This design was run with a modified .lib file in place of the original IHP SG13G2 PDK's. Gate delays, capacitances and power were changed (see the excerpt below), so these are not the results of the original IHP SG13G2. The PDK's .lef, .gds and wire RC files are unchanged.

## src/rtl/battle_pkg.sv

```systemverilog
// Shared types and helpers for the battleship board controller.
package battle_pkg;

   typedef enum logic [2:0] {
      ST_IDLE,
      ST_PLAY,
      ST_CHECK,
      ST_WON,
      ST_LOST
   } state_t;

   typedef enum logic [1:0] {
      RES_NONE   = 2'b00,
      RES_MISS   = 2'b01,
      RES_HIT    = 2'b10,
      RES_REPEAT = 2'b11
   } result_t;

   localparam int SHOT_W = 8;

   // Linear cell index used by the ship/hit/miss maps: column-major.
   function automatic int cell_idx(input int row, input int col, input int rows);
      return col * rows + row;
   endfunction

endpackage

```

## src/rtl/battle_board_ctrl_if.sv

```systemverilog
// Button/strobe inputs and display/status outputs of the board controller.
interface battle_board_ctrl_if #(
   parameter int ROWS = 7,
   parameter int COLS = 5
);
   logic [ROWS*COLS-1:0]      ship_map;
   logic                      load_map;
   logic                      btn_next;
   logic                      btn_fire;
   logic                      show_ships;
   logic                      scan_tick;
   logic [COLS-1:0]           m_col;
   logic [ROWS-1:0]           m_line;
   logic [$clog2(ROWS)-1:0]   cur_row;
   logic [$clog2(COLS)-1:0]   cur_col;
   logic [1:0]                result;
   logic [7:0]                shots_left;
   logic                      win;
   logic                      lost;

   modport master (
      output ship_map, load_map, btn_next, btn_fire, show_ships, scan_tick,
      input  m_col, m_line, cur_row, cur_col, result, shots_left, win, lost
   );

   modport slave (
      input  ship_map, load_map, btn_next, btn_fire, show_ships, scan_tick,
      output m_col, m_line, cur_row, cur_col, result, shots_left, win, lost
   );
endinterface

```

## src/rtl/board_scan_driver.sv

```systemverilog
// Column-scanned LED matrix driver: column counter, one-hot column select
// and active-low line drive taken from either the ship or the hit map.
module board_scan_driver #(
   parameter int ROWS = 7,
   parameter int COLS = 5
) (
   input  logic                 clk,
   input  logic                 clr,
   input  logic                 scan_tick,
   input  logic                 show_ships,
   input  logic [ROWS*COLS-1:0] ship_bits,
   input  logic [ROWS*COLS-1:0] hit_bits,
   output logic [COLS-1:0]      m_col,
   output logic [ROWS-1:0]      m_line
);
   localparam int CW = $clog2(COLS);

   logic [CW-1:0]        col_q;
   logic [ROWS*COLS-1:0] src;
   logic [COLS-1:0]      col_hot;
   logic [ROWS-1:0]      line_n;

   // Column counter advances on each scan tick, wrapping at the last column.
   always_ff @(posedge clk) begin
      if (clr)
         col_q <= '0;
      else if (scan_tick)
         col_q <= (col_q == CW'(COLS-1)) ? '0 : col_q + CW'(1);
   end

   // Decode the selected column and pick its slice of the displayed map.
   always_comb begin
      src     = show_ships ? ship_bits : hit_bits;
      col_hot = COLS'(1) << col_q;
      line_n  = ~src[int'(col_q)*ROWS +: ROWS];
   end

   // Register the matrix drive; reset shows column 0 of empty maps.
   always_ff @(posedge clk) begin
      if (clr) begin
         m_col  <= COLS'(1);
         m_line <= '1;
      end else begin
         m_col  <= col_hot;
         m_line <= line_n;
      end
   end

endmodule

```

## src/rtl/battle_board_ctrl.sv

```systemverilog
// Battleship board controller: ship/attack maps, attack cursor, shot
// resolution with a shot budget, win/loss flags and matrix scan.
//
// state    | meaning
// ---------+--------------------------------------------
// ST_IDLE  | no game loaded, waiting for load_map
// ST_PLAY  | cursor moves, fire latches the target cell
// ST_CHECK | resolve the latched shot (one cycle)
// ST_WON   | every ship cell hit; only load_map accepted
// ST_LOST  | budget spent without a win; only load_map accepted
module battle_board_ctrl
   import battle_pkg::*;
#(
   parameter int ROWS      = 7,
   parameter int COLS      = 5,
   parameter int MAX_SHOTS = 15
) (
   input  logic          clk,
   input  logic          clr,
   battle_board_ctrl_if.slave brd
);
   localparam int N     = ROWS * COLS;
   localparam int IDX_W = $clog2(N);
   localparam int RW    = $clog2(ROWS);
   localparam int CW    = $clog2(COLS);

   state_t              state_q, state_n;
   logic [N-1:0]        ship_q, ship_n;
   logic [N-1:0]        hit_q, hit_n;
   logic [N-1:0]        miss_q, miss_n;
   logic [SHOT_W-1:0]   shots_q, shots_n;
   result_t             result_q, result_n;
   logic [RW-1:0]       row_q, row_n;
   logic [CW-1:0]       col_q, col_n;
   logic [IDX_W-1:0]    idx_q, idx_n;
   logic                win_q, lost_q;

   // State register.
   always_ff @(posedge clk) begin
      if (clr)
         state_q <= ST_IDLE;
      else
         state_q <= state_n;
   end

   // Next-state and datapath update: restart, cursor moves, shot resolution.
   always_comb begin
      state_n  = state_q;
      ship_n   = ship_q;
      hit_n    = hit_q;
      miss_n   = miss_q;
      shots_n  = shots_q;
      result_n = result_q;
      row_n    = row_q;
      col_n    = col_q;
      idx_n    = idx_q;

      if (brd.load_map) begin
         state_n  = ST_PLAY;
         ship_n   = brd.ship_map;
         hit_n    = '0;
         miss_n   = '0;
         shots_n  = SHOT_W'(MAX_SHOTS);
         result_n = RES_NONE;
         row_n    = '0;
         col_n    = '0;
      end else begin
         case (state_q)
            ST_PLAY: begin
               if (brd.btn_fire) begin
                  idx_n   = IDX_W'(cell_idx(int'(row_q), int'(col_q), ROWS));
                  state_n = ST_CHECK;
               end else if (brd.btn_next) begin
                  if (row_q == RW'(ROWS-1)) begin
                     row_n = '0;
                     col_n = (col_q == CW'(COLS-1)) ? '0 : col_q + CW'(1);
                  end else begin
                     row_n = row_q + RW'(1);
                  end
               end
            end
            ST_CHECK: begin
               if (hit_q[idx_q] || miss_q[idx_q]) begin
                  result_n = RES_REPEAT;
               end else if (ship_q[idx_q]) begin
                  hit_n[idx_q] = 1'b1;
                  result_n     = RES_HIT;
                  shots_n      = (shots_q == '0) ? '0 : shots_q - SHOT_W'(1);
               end else begin
                  miss_n[idx_q] = 1'b1;
                  result_n      = RES_MISS;
                  shots_n       = (shots_q == '0) ? '0 : shots_q - SHOT_W'(1);
               end
               // An empty ship map can never be won.
               if (ship_q != '0 && (hit_n & ship_q) == ship_q)
                  state_n = ST_WON;
               else if (shots_n == '0)
                  state_n = ST_LOST;
               else
                  state_n = ST_PLAY;
            end
            default: ;
         endcase
      end
   end

   // Game data registers and registered status flags.
   always_ff @(posedge clk) begin
      if (clr) begin
         ship_q   <= '0;
         hit_q    <= '0;
         miss_q   <= '0;
         shots_q  <= '0;
         result_q <= RES_NONE;
         row_q    <= '0;
         col_q    <= '0;
         idx_q    <= '0;
         win_q    <= 1'b0;
         lost_q   <= 1'b0;
      end else begin
         ship_q   <= ship_n;
         hit_q    <= hit_n;
         miss_q   <= miss_n;
         shots_q  <= shots_n;
         result_q <= result_n;
         row_q    <= row_n;
         col_q    <= col_n;
         idx_q    <= idx_n;
         win_q    <= (state_n == ST_WON);
         lost_q   <= (state_n == ST_LOST);
      end
   end

   assign brd.cur_row    = row_q;
   assign brd.cur_col    = col_q;
   assign brd.result     = result_q;
   assign brd.shots_left = shots_q;
   assign brd.win        = win_q;
   assign brd.lost       = lost_q;

   board_scan_driver #(
      .ROWS (ROWS),
      .COLS (COLS)
   ) u_scan (
      .clk        (clk),
      .clr        (clr),
      .scan_tick  (brd.scan_tick),
      .show_ships (brd.show_ships),
      .ship_bits  (ship_q),
      .hit_bits   (hit_q),
      .m_col      (brd.m_col),
      .m_line     (brd.m_line)
   );

endmodule

```

## src/flat_wrapper.sv

```systemverilog
// flat-port wrapper written by rule: the top's interface ports become plain ports
module battle_board_ctrl_flat import battle_pkg::*;
#(
   parameter int ROWS      = 7,
   parameter int COLS      = 5,
   parameter int MAX_SHOTS = 15
)
  (clk, clr, brd_ship_map, brd_load_map, brd_btn_next, brd_btn_fire, brd_show_ships, brd_scan_tick, brd_m_col, brd_m_line, brd_cur_row, brd_cur_col, brd_result, brd_shots_left, brd_win, brd_lost);
  battle_board_ctrl_if #(.ROWS(ROWS), .COLS(COLS)) brd_i ();
  input  logic clk;
  input  logic clr;
  input wire logic [$bits(brd_i.ship_map)-1:0] brd_ship_map;
  input wire logic [$bits(brd_i.load_map)-1:0] brd_load_map;
  input wire logic [$bits(brd_i.btn_next)-1:0] brd_btn_next;
  input wire logic [$bits(brd_i.btn_fire)-1:0] brd_btn_fire;
  input wire logic [$bits(brd_i.show_ships)-1:0] brd_show_ships;
  input wire logic [$bits(brd_i.scan_tick)-1:0] brd_scan_tick;
  output wire logic [$bits(brd_i.m_col)-1:0] brd_m_col;
  output wire logic [$bits(brd_i.m_line)-1:0] brd_m_line;
  output wire logic [$bits(brd_i.cur_row)-1:0] brd_cur_row;
  output wire logic [$bits(brd_i.cur_col)-1:0] brd_cur_col;
  output wire logic [$bits(brd_i.result)-1:0] brd_result;
  output wire logic [$bits(brd_i.shots_left)-1:0] brd_shots_left;
  output wire logic [$bits(brd_i.win)-1:0] brd_win;
  output wire logic [$bits(brd_i.lost)-1:0] brd_lost;
  assign brd_i.ship_map = brd_ship_map;
  assign brd_i.load_map = brd_load_map;
  assign brd_i.btn_next = brd_btn_next;
  assign brd_i.btn_fire = brd_btn_fire;
  assign brd_i.show_ships = brd_show_ships;
  assign brd_i.scan_tick = brd_scan_tick;
  assign brd_m_col = brd_i.m_col;
  assign brd_m_line = brd_i.m_line;
  assign brd_cur_row = brd_i.cur_row;
  assign brd_cur_col = brd_i.cur_col;
  assign brd_result = brd_i.result;
  assign brd_shots_left = brd_i.shots_left;
  assign brd_win = brd_i.win;
  assign brd_lost = brd_i.lost;
  battle_board_ctrl #(.ROWS(ROWS), .COLS(COLS), .MAX_SHOTS(MAX_SHOTS)) u_core (.clk(clk), .clr(clr), .brd(brd_i));
endmodule
```

## config.mk

```make
export PLATFORM = ihp-sg13g2
export DESIGN_NAME = battle_board_ctrl_flat
export DESIGN_NICKNAME = d
export VERILOG_FILES = /design/src/rtl/battle_pkg.sv /design/src/rtl/battle_board_ctrl_if.sv /design/src/rtl/board_scan_driver.sv /design/src/rtl/battle_board_ctrl.sv /design/src/flat_wrapper.sv
export SDC_FILE = /design/constraint.sdc
export NUM_CORES = 1
export LEC_CHECK = 0
export ABC_AREA = 1
export BUFFER_PORTS_ARGS = -buffer_cell sg13g2_buf_2
export CORE_MARGIN = 30
export CORE_UTILIZATION = 65
export CTS_BUF_LIST = sg13g2_buf_8
export DETAILED_ROUTE_END_ITERATION = 7
export GPL_ROUTABILITY_DRIVEN = 0
export LIB_FILES = /design/modified/sg13g2_stdcell_typ_1p20V_25C.lib
export PLACE_DENSITY = 0.84
export SYNTH_ARGS = -nofsm -noshare
export SYNTH_HDL_FRONTEND = slang
export SYNTH_SLANG_ARGS = --single-unit
```

## constraint.sdc

```tcl
create_clock -name clk -period 5.45 [get_ports clk]
set_clock_uncertainty 0.15 [all_clocks]
set_input_delay 0.545 -clock clk [delete_from_list [all_inputs] [get_ports clk]]
set_output_delay 0.545 -clock clk [all_outputs]
set_load 0.1 [all_outputs]
```

## ihp-sg13g2_excerpts/config.mk

```make
# Some lines of ihp-sg13g2/config.mk
# The design's config.mk overrides what is set with ?=.
export DONT_USE_CELLS += \
sg13g2_lgcp_1 \
sg13g2_sighold \
sg13g2_slgcp_1 \
sg13g2_dfrbp_2
export CORE_MARGIN ?= 17.5
export PLACE_DENSITY ?= 0.65
export MIN_ROUTING_LAYER    ?= Metal2
export MAX_ROUTING_LAYER    ?= Metal5
```

## ihp-sg13g2_excerpts/tech.lef

```lef
# Some lines of ihp-sg13g2/lef/sg13g2_tech.lef
LAYER Metal1
  TYPE ROUTING ;
  DIRECTION HORIZONTAL ;
  PITCH 0.42 ;
  WIDTH 0.16 ;
END Metal1
LAYER Metal2
  TYPE ROUTING ;
  DIRECTION VERTICAL ;
  PITCH 0.48 ;
  WIDTH 0.20 ;
END Metal2
LAYER Metal3
  TYPE ROUTING ;
  DIRECTION HORIZONTAL ;
  PITCH 0.42 ;
  WIDTH 0.20 ;
END Metal3
LAYER Metal4
  TYPE ROUTING ;
  DIRECTION VERTICAL ;
  PITCH 0.48 ;
  WIDTH 0.20 ;
END Metal4
LAYER Metal5
  TYPE ROUTING ;
  DIRECTION HORIZONTAL ;
  PITCH 0.42 ;
  WIDTH 0.20 ;
END Metal5
# Some lines of ihp-sg13g2/lef/sg13g2_stdcell.lef
SITE CoreSite
  CLASS CORE ;
  SIZE 0.48 BY 3.78 ;
END CoreSite
```

## ihp-sg13g2_excerpts/setRC.tcl

```tcl
# Some lines of ihp-sg13g2/setRC.tcl
# Resistance in kohm and capacitance in pF, per um of wire. Final timing uses extracted values instead.
set_layer_rc -layer Metal2 -resistance 2.53519E-03 -capacitance 1.69121E-04
set_layer_rc -layer Metal3 -resistance 1.54329E-03 -capacitance 1.82832E-04
set_layer_rc -layer Metal4 -resistance 6.31424E-04 -capacitance 1.66454E-04
set_layer_rc -layer Metal5 -resistance 6.84051E-04 -capacitance 8.57431E-05
set_wire_rc -signal -resistance 2.07259E-03 -capacitance 1.73072E-04
set_wire_rc -clock -resistance 2.48603E-03 -capacitance 1.44812E-04
```

## ihp-sg13g2_excerpts/modified/cells.lib

```liberty
/* Modified .lib (not the original IHP SG13G2 values) */
/* Excerpt of the modified library that the flow read. It holds, for a selection of cell families,
   the type with the most instances after synthesis of run 1. Some cells of the worst setup path
   after synthesis of run 1 are included. Delay tables are given for some arcs of that path, cut to
   the rows and columns near its slews and loads. The other tables are samples, cut to their first
   index points. Everything else is left out. */
/* /design/modified/sg13g2_stdcell_typ_1p20V_25C.lib (modified) */
library (sg13g2_stdcell_typ_1p20V_25C) {
  delay_model : table_lookup;
  capacitive_load_unit (1,pf);
  leakage_power_unit : "1pW";
  time_unit : "1ns";
  voltage_unit : "1V";
  input_threshold_pct_fall : 50;
  input_threshold_pct_rise : 50;
  nom_voltage : 1.2;
  output_threshold_pct_fall : 50;
  output_threshold_pct_rise : 50;
  slew_lower_threshold_pct_fall : 20;
  slew_lower_threshold_pct_rise : 20;
  slew_upper_threshold_pct_fall : 80;
  slew_upper_threshold_pct_rise : 80;
  power_lut_template (POWER_7x7ds1) {
    variable_1 : input_transition_time;
    variable_2 : total_output_net_capacitance;
  }
  lu_table_template (TIMING_DELAY_7x7ds1) {
    variable_1 : input_net_transition;
    variable_2 : total_output_net_capacitance;
  }
  power_lut_template (passive_POWER_7x1ds1) {
    variable_1 : input_transition_time;
  }
  cell (sg13g2_a21oi_1) {
    area : 9.072;
    cell_leakage_power : 80.1339;
    pin (Y) {
      direction : "output";
      function : "!((A1*A2)+B1)";
      internal_power () {
        related_pin : "B1";
        rise_power (POWER_7x7ds1) {
          index_1 ("0.0186, 0.0966, 0.174");
          index_2 ("0.001, 0.0234");
          values ( \
            "0.00229297, 0.00275047", \
            "0.00223219, 0.00249601", \
            "0.00238965, 0.00241774" \
          );
        }
      }
    }
    pin (A1) {
      direction : "input";
      capacitance : 0.00247141;
    }
    pin (A2) {
      direction : "input";
      capacitance : 0.00250058;
    }
    pin (B1) {
      direction : "input";
      capacitance : 0.0023602;
    }
  }
  cell (sg13g2_a21oi_2) {
    area : 14.5152;
    pin (Y) {
      direction : "output";
      function : "!((A1*A2)+B1)";
      timing () {
        related_pin : "A1";
        timing_sense : negative_unate;
        timing_type : combinational;
        cell_rise (TIMING_DELAY_7x7ds1) {
          index_1 ("0.0186, 0.0966, 0.174");
          index_2 ("0.001, 0.0468, 0.078");
          values ( \
            "0.0375665, 0.157098, 0.236722", \
            "0.0592222, 0.185586, 0.265615", \
            "0.0706108, 0.209458, 0.290494" \
          );
        }
      }
    }
    pin (A1) {
      direction : "input";
      capacitance : 0.00476669;
    }
    pin (A2) {
      direction : "input";
      capacitance : 0.00498583;
    }
    pin (B1) {
      direction : "input";
      capacitance : 0.00462489;
    }
  }
  cell (sg13g2_and3_1) {
    area : 12.7008;
    cell_leakage_power : 108.53;
    pin (X) {
      direction : "output";
      function : "(A*B*C)";
      timing () {
        related_pin : "A";
        timing_sense : positive_unate;
        timing_type : combinational;
        cell_rise (TIMING_DELAY_7x7ds1) {
          index_1 ("0.0186, 0.0966");
          index_2 ("0.001, 0.0234");
          values ( \
            "0.0728193, 0.134061", \
            "0.098577, 0.160233" \
          );
        }
      }
    }
    pin (A) {
      direction : "input";
      capacitance : 0.00289072;
    }
    pin (B) {
      direction : "input";
      capacitance : 0.00286643;
    }
    pin (C) {
      direction : "input";
      capacitance : 0.00287563;
    }
  }
  cell (sg13g2_buf_1) {
    area : 7.2576;
    cell_leakage_power : 82.7377;
    pin (X) {
      direction : "output";
      function : "A";
    }
    pin (A) {
      direction : "input";
      capacitance : 0.00228602;
    }
  }
  cell (sg13g2_buf_4) {
    area : 14.5152;
    pin (X) {
      direction : "output";
      function : "A";
      timing () {
        related_pin : "A";
        timing_sense : positive_unate;
        timing_type : combinational;
        cell_fall (TIMING_DELAY_7x7ds1) {
          index_1 ("0.0186, 0.0966");
          index_2 ("0.001, 0.0936, 0.156");
          values ( \
            "0.0455846, 0.0924516, 0.118303", \
            "0.0728869, 0.12049, 0.146456" \
          );
        }
      }
    }
    pin (A) {
      direction : "input";
      capacitance : 0.00373917;
    }
  }
  cell (sg13g2_dfrbpq_1) {
    area : 48.9888;
    cell_leakage_power : 617.724;
    pin (Q) {
      direction : "output";
      function : "IQ";
      timing () {
        related_pin : "CLK";
        timing_sense : non_unate;
        timing_type : rising_edge;
        cell_rise (TIMING_DELAY_7x7ds1) {
          index_1 ("0.0186, 0.0966");
          index_2 ("0.001, 0.0234, 0.039");
          values ( \
            "0.123486, 0.175029, 0.209249", \
            "0.153168, 0.205165, 0.239476" \
          );
        }
      }
    }
    pin (CLK) {
      direction : "input";
      capacitance : 0.00252041;
      internal_power () {
        rise_power (passive_POWER_7x1ds1) {
          index_1 ("0.0186, 0.0966");
          values ( \
            "0.0209889, 0.0202549" \
          );
        }
      }
    }
    pin (D) {
      direction : "input";
      capacitance : 0.00129185;
    }
    pin (RESET_B) {
      direction : "input";
      capacitance : 0.00462886;
    }
    ff (IQ,IQN) {
      clear : "RESET_B'";
      clocked_on : "CLK";
      next_state : "D";
    }
  }
  cell (sg13g2_inv_1) {
    area : 5.4432;
    cell_leakage_power : 90.7246;
    pin (Y) {
      direction : "output";
      function : "!(A)";
    }
    pin (A) {
      direction : "input";
      capacitance : 0.00220794;
    }
  }
  cell (sg13g2_inv_8) {
    area : 18.144;
    pin (Y) {
      direction : "output";
      function : "!(A)";
      timing () {
        related_pin : "A";
        timing_sense : negative_unate;
        timing_type : combinational;
        cell_fall (TIMING_DELAY_7x7ds1) {
          index_1 ("0.0186, 0.0966, 0.174");
          index_2 ("0.001, 0.1872");
          values ( \
            "0.0130684, 0.0592978", \
            "0.0254895, 0.0966665", \
            "0.0317502, 0.124502" \
          );
        }
      }
    }
    pin (A) {
      direction : "input";
      capacitance : 0.017287;
    }
  }
  cell (sg13g2_nand2_1) {
    area : 7.2576;
    cell_leakage_power : 89.3702;
    pin (Y) {
      direction : "output";
      function : "!(A*B)";
    }
    pin (A) {
      direction : "input";
      capacitance : 0.00265506;
    }
    pin (B) {
      direction : "input";
      capacitance : 0.00273987;
    }
  }
  cell (sg13g2_nand2_2) {
    area : 10.8864;
    pin (Y) {
      direction : "output";
      function : "!(A*B)";
      timing () {
        related_pin : "B";
        timing_sense : negative_unate;
        timing_type : combinational;
        cell_fall (TIMING_DELAY_7x7ds1) {
          index_1 ("0.0186, 0.0966, 0.174");
          index_2 ("0.001, 0.0468, 0.078");
          values ( \
            "0.0325336, 0.129189, 0.193687", \
            "0.0556348, 0.165048, 0.23024", \
            "0.0686045, 0.195652, 0.263797" \
          );
        }
      }
    }
    pin (A) {
      direction : "input";
      capacitance : 0.00514429;
    }
    pin (B) {
      direction : "input";
      capacitance : 0.00525608;
    }
  }
  cell (sg13g2_nor2_1) {
    area : 7.2576;
    cell_leakage_power : 58.8757;
    pin (Y) {
      direction : "output";
      function : "!(A+B)";
      timing () {
        related_pin : "B";
        timing_sense : negative_unate;
        timing_type : combinational;
        cell_fall (TIMING_DELAY_7x7ds1) {
          index_1 ("0.0186, 0.0966");
          index_2 ("0.001, 0.0234, 0.039");
          values ( \
            "0.0197448, 0.0663665, 0.0973899", \
            "0.0388768, 0.107803, 0.141472" \
          );
        }
      }
      internal_power () {
        related_pin : "B";
        rise_power (POWER_7x7ds1) {
          index_1 ("0.0186, 0.0966");
          index_2 ("0.001, 0.0234");
          values ( \
            "0.00386465, 0.0045875", \
            "0.00372033, 0.00414927" \
          );
        }
      }
    }
    pin (A) {
      direction : "input";
      capacitance : 0.00285824;
    }
    pin (B) {
      direction : "input";
      capacitance : 0.00274392;
    }
  }
  cell (sg13g2_o21ai_1) {
    area : 9.072;
    cell_leakage_power : 134.238;
    pin (Y) {
      direction : "output";
      function : "!((A1+A2)*B1)";
      timing () {
        related_pin : "A1";
        timing_sense : negative_unate;
        timing_type : combinational;
        cell_rise (TIMING_DELAY_7x7ds1) {
          index_1 ("0.0186, 0.0966, 0.174");
          index_2 ("0.001, 0.0234, 0.039");
          values ( \
            "0.0681783, 0.2281, 0.337604", \
            "0.0972553, 0.261153, 0.370945", \
            "0.116162, 0.28944, 0.399635" \
          );
        }
      }
    }
    pin (A1) {
      direction : "input";
      capacitance : 0.00259609;
    }
    pin (A2) {
      direction : "input";
      capacitance : 0.00257226;
    }
    pin (B1) {
      direction : "input";
      capacitance : 0.00247142;
    }
  }
  cell (sg13g2_tiehi) {
    area : 7.2576;
    cell_leakage_power : 40.0656;
    pin (L_HI) {
      direction : "output";
      function : "1";
    }
  }
  cell (sg13g2_xnor2_1) {
    area : 14.5152;
    cell_leakage_power : 151.918;
    pin (Y) {
      direction : "output";
      function : "!(A^B)";
      timing () {
        related_pin : "A";
        timing_sense : non_unate;
        timing_type : combinational;
        cell_rise (TIMING_DELAY_7x7ds1) {
          index_1 ("0.0186, 0.0966, 0.174");
          index_2 ("0.001, 0.0234, 0.039");
          values ( \
            "0.0614676, 0.210649, 0.312272", \
            "0.0925897, 0.246999, 0.349033", \
            "0.111923, 0.278395, 0.381311" \
          );
        }
      }
    }
    pin (A) {
      direction : "input";
      capacitance : 0.00567801;
    }
    pin (B) {
      direction : "input";
      capacitance : 0.00513919;
    }
  }
}
```

Results with the modified .lib:
# --- The excerpt's cells in the synthesized netlist of run 1 ---
synth_cell_usage:
  columns: ["cell", "count", "total_area_um2"]
  rows:
  - ["nor2_1", 169, 1226.5]
  - ["a21oi_1", 154, 1397.1]
  - ["nand2_1", 150, 1088.6]
  - ["dfrbpq_1", 147, 7201.4]
  - ["inv_1", 126, 685.8]
  - ["o21ai_1", 75, 680.4]
  - ["buf_1", 47, 341.1]
  - ["nand2_2", 41, 446.3]
  - ["buf_4", 6, 87.1]
  - ["xnor2_1", 6, 87.1]
  - ["a21oi_2", 4, 58.1]
  - ["inv_8", 2, 36.3]
  - ["and3_1", 1, 12.7]
  - ["tiehi", 1, 7.3]
  - ["other types (20)", 228, 2558.7]
  - ["total", 1157, 15914.5]

# --- Worst setup path after synthesis of run 1, arc by arc ---
# Ideal clock, no wire load.
synth_path_start:
  kind: "register -> register"
  launch_clock_arrival_ns: 0.0000
synth_arcs:
  columns: ["cell", "arc", "edges", "input_slew_ns", "load_pF", "arc_delay_ns", "t_out_ns"]
  rows:
  - ["dfrbpq_1", "CLK->Q", "rise->rise", 0.0000, 0.0175, 0.1543, 0.1543]
  - ["buf_16", "A->X", "rise->rise", 0.0636, 0.0528, 0.0643, 0.2186]
  - ["inv_8", "A->Y", "rise->fall", 0.0212, 0.0155, 0.0171, 0.2357]
  - ["nand3_1", "A->Y", "fall->rise", 0.0106, 0.0161, 0.0628, 0.2985]
  - ["buf_8", "A->X", "rise->rise", 0.0834, 0.0278, 0.0715, 0.3700]
  - ["nor2_1", "B->Y", "rise->fall", 0.0220, 0.0029, 0.0246, 0.3945]
  - ["nor3_1", "A->Y", "fall->rise", 0.0190, 0.0028, 0.0840, 0.4785]
  - ["nand3_1", "C->Y", "rise->fall", 0.0681, 0.0026, 0.0810, 0.5595]
  - ["nand2_1", "A->Y", "fall->rise", 0.0494, 0.0028, 0.0359, 0.5954]
  - ["nand2_1", "B->Y", "rise->fall", 0.0274, 0.0051, 0.0533, 0.6487]
  - ["nand2_2", "A->Y", "fall->rise", 0.0416, 0.0171, 0.0502, 0.6989]
  - ["buf_8", "A->X", "rise->rise", 0.0500, 0.0286, 0.0598, 0.7588]
  - ["nand3_1", "C->Y", "rise->fall", 0.0212, 0.0036, 0.0714, 0.8302]
  - ["buf_4", "A->X", "fall->fall", 0.0565, 0.0178, 0.0674, 0.8976]
  - ["nor2_2", "B->Y", "fall->rise", 0.0218, 0.0055, 0.0412, 0.9388]
  - ["nand3b_1", "B->Y", "rise->fall", 0.0638, 0.0076, 0.1086, 1.0474]
  - ["nand2_2", "A->Y", "fall->rise", 0.0901, 0.0052, 0.0442, 1.0916]
  - ["nand3_1", "A->Y", "rise->fall", 0.0623, 0.0081, 0.1002, 1.1918]
  - ["nor3_2", "B->Y", "fall->rise", 0.1018, 0.0083, 0.1115, 1.3033]
  - ["nand2_2", "B->Y", "rise->fall", 0.0859, 0.0099, 0.0733, 1.3766]
  - ["a21oi_2", "A1->Y", "fall->rise", 0.0488, 0.0057, 0.0584, 1.4350]
  - ["nand2_1", "B->Y", "rise->fall", 0.0475, 0.0051, 0.0603, 1.4953]
  - ["nor2_2", "B->Y", "fall->rise", 0.0446, 0.0013, 0.0350, 1.5303]
synth_path_end:
  t_arrival_ns: 1.5303
  required_time_ns: 5.2071
  path_slack_ns: 3.6768

Results with the modified .lib:
==> results.py, run 1 <==
metrics = {
    "synthesis": {
        "synth_area_leaders": "dfrbpq_1, a21oi_1, nor2_1",
        "seq_area_frac_synth_pct": 45.3,
        "synth_top_area_share_pct": 45.3,
        "synth-main-ff-cell": "dfrbpq_1",
        "ys_ff_latch": 147,
        "syn_area_mm2": 0.0159,
        "avgSynthCellArea_um2": 13.8,
        "synth_warnings": 1,
        "yosys.area.top_type": "dfrbpq_1",
        "syn_inst": 1157,
        "yosysUniqueCellTypes": 34,
    },
    "hold_path": {
        "min_path_cells": 2,
        "hold_class": "flip-flop to flip-flop",
        "holdCritStartpoint": "u_core.miss_q[19]",
    },
    "global_route": {
        "grt_pass1_vias": 8681,
        "antenna_found_initial": 0,
        "gr-usage-all-layers_pct": 11.1,
        "grt_max_degree": 17,
        "grt_overflow": 0,
        "grt_pass1_wl_um": 60400,
    },
    "worst_setup_path": {
        "reg2reg_from": "u_core.idx_q[1]",
        "reg2reg_depth": 22,
        "cpMaxStageDelayCell": "nor3_1",
        "timing.critical_path.from": "u_core.idx_q[1]",
        "cp.required_ns": 5.42,
        "path_common_cell": "nand2_2",
        "criticalPathCategory": "flip-flop to flip-flop",
        "critPathArrivalTime_ns": 2.82,
        "path_max_fanout": 8,
        "startpoint_type": "flip-flop",
        "endpoint_kind": "flip-flop",
        "cp_slowest_stage_delay_ns": 0.36,
        "crit_chain": "buf_1 > inv_8 > nor3_1 > buf_1 > inv_4 > o21ai_1 > nor2_1 > a21oi_2 > nor2_1 > nand3_1 > nand3_1 > o21ai_1 > nand2_2 > nor2_2 > nand2_2 > nor2_2 > nand3_1 > nand2_2 > nand2_2 > nand2_1 > nand2_1 > nor2_2",
    },
    "placement": {
        "hpwl_um": 31600,
        "io_buffers": 71,
        "placed_area_mm2": 0.0174,
    },
    "route": {
        "wl_metal3_um": 17200,
        "drc": 0,
        "drt-total-wl_um": 40100,
        "ant_nets": 0,
        "vias": 9089,
        "drtIter0Drc": 886,
        "viasPerCell": 6.28,
        "wl_metal2_um": 18200,
        "wl_metal4_um": 4620,
        "firstDrtPassIters": 8,
        "wire_per_inst_um": 27.7,
    },
    "sta": {
        "drv_slew": 0,
        "drv_fanout": 1,
        "rsz0062_at_grt": "no",
        "hold_viol_final": 0,
        "period_share_pct": 52.2,
        "max_freq_ghz": 0.351,
        "slew_headroom_pct": 81.5,
        "post-route-min-period_ns": 2.85,
        "worstMarginPinSlew_ns": 0.463,
        "setup_tns_ns": 0,
        "setup_viol": 0,
    },
    "clocking": {
        "cts_buffers": 49,
        "holdBufCountCts": 0,
        "cts-root-buf": "buf_8",
        "clock_path_buffers": 3,
        "h-tree-depth": 5,
        "cts_tree": "done",
        "post_cts_resized": 0,
        "cts_setup_buffers": 0,
        "clkTransAtPathRegs_ns": 0.02,
        "clk-insertion-delay-late_ns": 0.22,
        "numClockSinks": 147,
    },
    "die": {
        "tap_cells": 0,
        "die_w_um": 216,
        "core_mm2": 0.0242,
        "io_pins": 72,
        "start_util_pct": 65.8,
        "fp.dieH_um": 216,
        "design.die.area_mm2": 0.0469,
        "num_rows": 41,
    },
    "run_status": {
        "failed_checks": "max-fanout violations",
        "run_status": "finished with violations",
    },
    "final_layout": {
        "layout-drive-gt1-share_pct": 13.6,
        "syn_to_final_growth_pct": 17.2,
        "antenna_cells": 0,
        "nets": 1478,
        "final_area_mm2": 0.0187,
    },
    "job": {
        "max_cap_viol_count": 0,
    },
    "power_and_ir_drop": {
        "power_density_mw_per_mm2": 252,
        "ir_drop_v": 0.00673,
        "p_leak_nw": 362,
    },
}
[metal layers]
metal   track usage [%]  part of all wire [%]  vias up
Metal1                -                     -     4382
Metal3             17.0                    43      612
Metal4             1.50                    12       25
Metal5                0                  0.37        -
Metal2             27.1                    45     4070
[placed cells by master, fill, tap and decap left out, types with 20 or more instances in the layout]
master,instances
a21oi_1,154
a22oi_1,37
buf_1,77
buf_2,71
buf_8,49
dfrbpq_1,147
inv_1,139
nand2_1,150
nand2_2,41
nand3_1,68
nor2_1,169
nor3_1,20
o21ai_1,75
tiehi,147
[cells in the mapped netlist, types with 2 or more instances]
master    number
inv_1        126
buf_4          6
a22oi_1       37
dfrbpq_1     147
buf_1         47
o21ai_1       75
nand2b_1       2
nand2_2       41
nor2_2        16
nor3_2         5
xnor2_1        6
a21oi_1      154
inv_4          2
nand3b_1       4
buf_16         2
nand4_1       13
nand2_1      150
a21oi_2        4
nor3_1        20
nor2_1       169
nor4_1         8
inv_2          3
buf_2          2
inv_8          2
buf_8          9
nand3_1       68
a221oi_1      14
xor2_1         2
nor2b_1       15
nor2b_2        4
[logic make-up (layout without fill, tap and decap cells)]
logic type                Yosys count  after routing  share of synthesized area [%]
other                               1            147                         0.0456
DFF                               147            147                           45.3
AOI/OAI and AO/OA                 285            285                           17.3
xor gates and xnor gates            8              8                          0.730
and+or+nand+nor                   517            517                           27.2
buffers and inverters             199            343                           9.52
[critical path, delay by kind of cell, from the launching register on]
| family | cells | cell delay, ns |
|---|---|---|
| DFF | 1 | 0.17 |
| AOI/OAI and AO/OA | 3 | 0.44 |
| buffers and inverters | 4 | 0.41 |
| and+or+nand+nor | 15 | 1.60 |
[sequential cells by signal, summed over array words and instances, names as in the netlist]
signal and flops:
u_core.ship_q 35, u_core.brd.shots_left 8, u_core.brd.cur_col 3, u_core.brd.result 2
u_core.brd.cur_row 3, u_core.u_scan.m_col 5, u_core.miss_q 35, u_core.idx_q 6
u_core.state_q 3, u_core.brd.win 1, u_core.u_scan.m_line 7, u_core.hit_q 35
u_core.u_scan.col_q 3, u_core.brd.lost 1
[final timing paths]
| check | to | slack (ns) |
|---|---|---|
| max | u_core.brd.win | 2.60 |
| min | u_core.miss_q[19] | 0.07 |
| max reg2reg | u_core.brd.win | 2.60 |
| min reg2reg | u_core.miss_q[19] | 0.07 |
[metrics by stage]
step	util (%)	hold WS [ns]	setup slack, ns	instances	total power, mW
final	77.2	0.0719	2.60	1447	4.71
after global placement	72.1	0.0650	2.82	1385	3.12
after floorplan	-	0.0560	3.68	1303	3.07
after global routing	77.2	0.0827	2.45	1447	4.78
after detailed placement	72.1	0.0667	2.72	1385	3.12
after CTS	77.2	0.0705	2.71	1447	4.70
[layout make-up]
type	count	area [µm²]
sequential	147	7200
multi-input combinational	810	7190
fill	1123	5520
timing repair buffer	148	1200
clock buffer	49	1160
tie	147	1070
inverter	133	766
clock inverter	13	70.8
[report_power, final]
| part | switching, mW | total, mW | internal (mW) |
|---|---|---|---|
| combinational | 0.162 | 0.261 | 0.0988 |
| sequential | 0.0202 | 2.86 | 2.84 |
| clock | 0.343 | 1.59 | 1.25 |
| total | 0.526 | 4.71 | 4.18 |
Note: power is estimated with default switching activity, not from simulation.
==> run 2, diff against run 1 <==
--- a/config.mk
+++ b/config.mk
@@ -8,12 +8,12 @@
 export ABC_AREA = 1
 export BUFFER_PORTS_ARGS = -buffer_cell sg13g2_buf_2
 export CORE_MARGIN = 30
-export CORE_UTILIZATION = 65
+export CORE_UTILIZATION = 62
 export CTS_BUF_LIST = sg13g2_buf_8
 export DETAILED_ROUTE_END_ITERATION = 7
 export GPL_ROUTABILITY_DRIVEN = 0
 export LIB_FILES = /design/modified/sg13g2_stdcell_typ_1p20V_25C.lib
-export PLACE_DENSITY = 0.84
+export PLACE_DENSITY = 0.8
 export SYNTH_ARGS = -nofsm -noshare
 export SYNTH_HDL_FRONTEND = slang
 export SYNTH_SLANG_ARGS = --single-unit
==> constraint.sdc (replaced) <==
create_clock -name clk -period 2.9 [get_ports clk]
set_clock_uncertainty 0.15 [all_clocks]
set_input_delay 0.29 -clock clk [delete_from_list [all_inputs] [get_ports clk]]
set_output_delay 0.29 -clock clk [all_outputs]
set_load 0.1 [all_outputs]
Results with the modified .lib:
==> run 2 against run 1 <==
  * The flow still finishes with violations (max-fanout violations)
  * Fmax is 4.5% higher
  * Combinational power is 89% higher
  * Setup slack worse by 2.4 ns
  * Utilization is 3.3 points lower
  * Final cell count is 0.62% higher
  * Non-clock buffer count is 9 higher
  * Hold slack worse by 0.012 ns
  * Via count is 0.99% lower
  * Largest cell class unchanged
==> results.py, run 2 (synthesis results as in run 1) <==
metrics = {
    "clocking": {
        "clk-insertion-delay-late_ns": 0.21,
        "clock_path_buffers": 3,
        "numClockSinks": 147,
        "cts-root-buf": "buf_8",
        "clkTransAtPathRegs_ns": 0.02,
        "cts_tree": "done",
        "holdBufCountCts": 0,
        "h-tree-depth": 5,
        "cts_buffers": 49,
    },
    "global_route": {
        "antenna_found_initial": 0,
        "grt_max_degree": 17,
        "grt_pass1_wl_um": 60500,
        "gr-usage-all-layers_pct": 11.0,
        "grt_overflow": 0,
        "grt_pass1_vias": 8619,
    },
    "placement": {
        "dp_slack_ns": 0.0714,
        "io_buffers": 71,
        "placed_area_mm2": 0.0175,
        "hpwl_um": 32200,
    },
    "final_layout": {
        "syn_to_final_growth_pct": 17.8,
        "layout_common_cells": "nor2_1, a21oi_1, nand2_1",
        "nets": 1487,
        "layout-drive-gt1-share_pct": 13.8,
        "final_common_cell": "nor2_1",
        "antenna_cells": 0,
        "reg_top3": "u_core.hit_q x35, u_core.miss_q x35, u_core.ship_q x35",
        "fillers": 1233,
        "final_area_mm2": 0.0187,
    },
    "route": {
        "wire_per_inst_um": 27.8,
        "viasPerCell": 6.18,
        "drt-total-wl_um": 40500,
        "drtIter0Drc": 713,
        "vias": 8999,
        "wl_metal2_um": 18400,
        "wl_metal3_um": 17100,
        "drc": 0,
        "firstDrtPassIters": 5,
        "ant_nets": 0,
        "wl_metal4_um": 4600,
        "routed.top_layer": "Metal5",
    },
    "die": {
        "tap_cells": 0,
        "core_mm2": 0.0254,
        "num_rows": 42,
        "die_w_um": 220,
        "io_pins": 72,
        "start_util_pct": 62.7,
        "fp.dieH_um": 220,
        "design.die.area_mm2": 0.0485,
    },
    "worst_setup_path": {
        "endpoint_kind": "flip-flop",
        "criticalPathCategory": "flip-flop to flip-flop",
        "critPathArrivalTime_ns": 2.69,
        "path_common_cell": "nand2_2",
        "timing.critical_path.from": "u_core.idx_q[1]",
        "reg2reg_from": "u_core.idx_q[1]",
        "startpoint_type": "flip-flop",
        "cpMaxStageDelayCell": "dfrbpq_1",
        "cp_slowest_stage_delay_ns": 0.20,
        "cpLargestDelayFamily": "simple AND/OR/NAND/NOR gates",
        "critPathBufInv": 6,
        "cp.required_ns": 2.87,
        "path_max_fanout": 8,
    },
    "sta": {
        "period_share_pct": 93.9,
        "setup_ws_ns": 0.178,
        "drv_fanout": 1,
        "setup_tns_ns": 0,
        "max_freq_ghz": 0.367,
        "hold_viol_final": 0,
        "slew_headroom_pct": 83.4,
        "setup_viol": 0,
        "worstMarginPinSlew_ns": 0.417,
        "post-route-min-period_ns": 2.72,
        "drv_slew": 0,
        "rsz0062_at_grt": "no",
    },
    "power_and_ir_drop": {
        "power_density_mw_per_mm2": 472,
        "ir_drop_v": 0.00929,
        "p_leak_nw": 408,
    },
    "run_status": {
        "failed_checks": "max-fanout violations",
        "run_status": "finished with violations",
    },
    "hold_path": {
        "hold_class": "primary input to flip-flop",
        "holdCritStartpoint": "brd_ship_map[21]",
    },
    "job": {
        "max_cap_viol_count": 0,
    },
}
[run 2: changes by cell type in the layout (fill, tap and decap cells not counted), sizes merged]
| cell | change |
|---|---|
| buf | +9 |
[run 2: metal layers]
layer,vias to the layer above,track usage [%]
Metal5,-,0.108
Metal4,31,1.39
Metal3,591,17.0
Metal2,3989,26.7
Metal1,4388,-
[run 2: repair_timing]
item | in CTS | in global routing
endpoints found under the setup margin | 0 | 5
gates resized for setup | 0 | 1
setup buffers | 0 | 1
[run 2: worst paths after layout]
check / endpoint / slack, ns / cells past startpoint
setup / recovery: u_core.brd.win / 0.18 / 28
hold / removal: u_core.ship_q[21] / 0.06 / 3
setup reg to reg: u_core.brd.win / 0.18 / 28
hold reg to reg: u_core.miss_q[4] / 0.07 / 2
[run 2: where the power goes]
group | switching [mW] | internal [mW]
logic | 0.305 | 0.189
clock network | 0.639 | 2.34
registers | 0.0364 | 5.33
total | 0.980 | 7.86
[run 2: final cells by class]
class	instances	area (µm²)	area share, %
clock buffers	49	1160	6.17
clock inverters	13	70.8	0.378
inverters	133	766	4.08
multi-input cells	810	7200	38.4
flip-flops and latches	147	7200	38.4
tie cells	147	1070	5.69
repair buffers	157	1280	6.85
[run 2: worst reg2reg max path, delay by kind of cell, from the launching register on]
family / cells / stage delay (ns)
buffers and inverters: 6 / 0.63
AO/OA/AOI/OAI: 1 / 0.15
AND/OR/NAND/NOR: 21 / 1.52
flip-flops: 1 / 0.20
[run 2: per-stage QoR]
step	util [%]	total power [mW]	hold slack [ns]	std cells
after detailed placement	68.9	5.87	0.0662	1393
after global placement	68.9	5.86	0.0645	1393
final	73.9	8.84	0.0595	1456
after floorplan	-	5.76	0.0560	1303
after CTS	73.8	8.83	0.0395	1455
after global routing	73.9	8.98	0.0344	1456
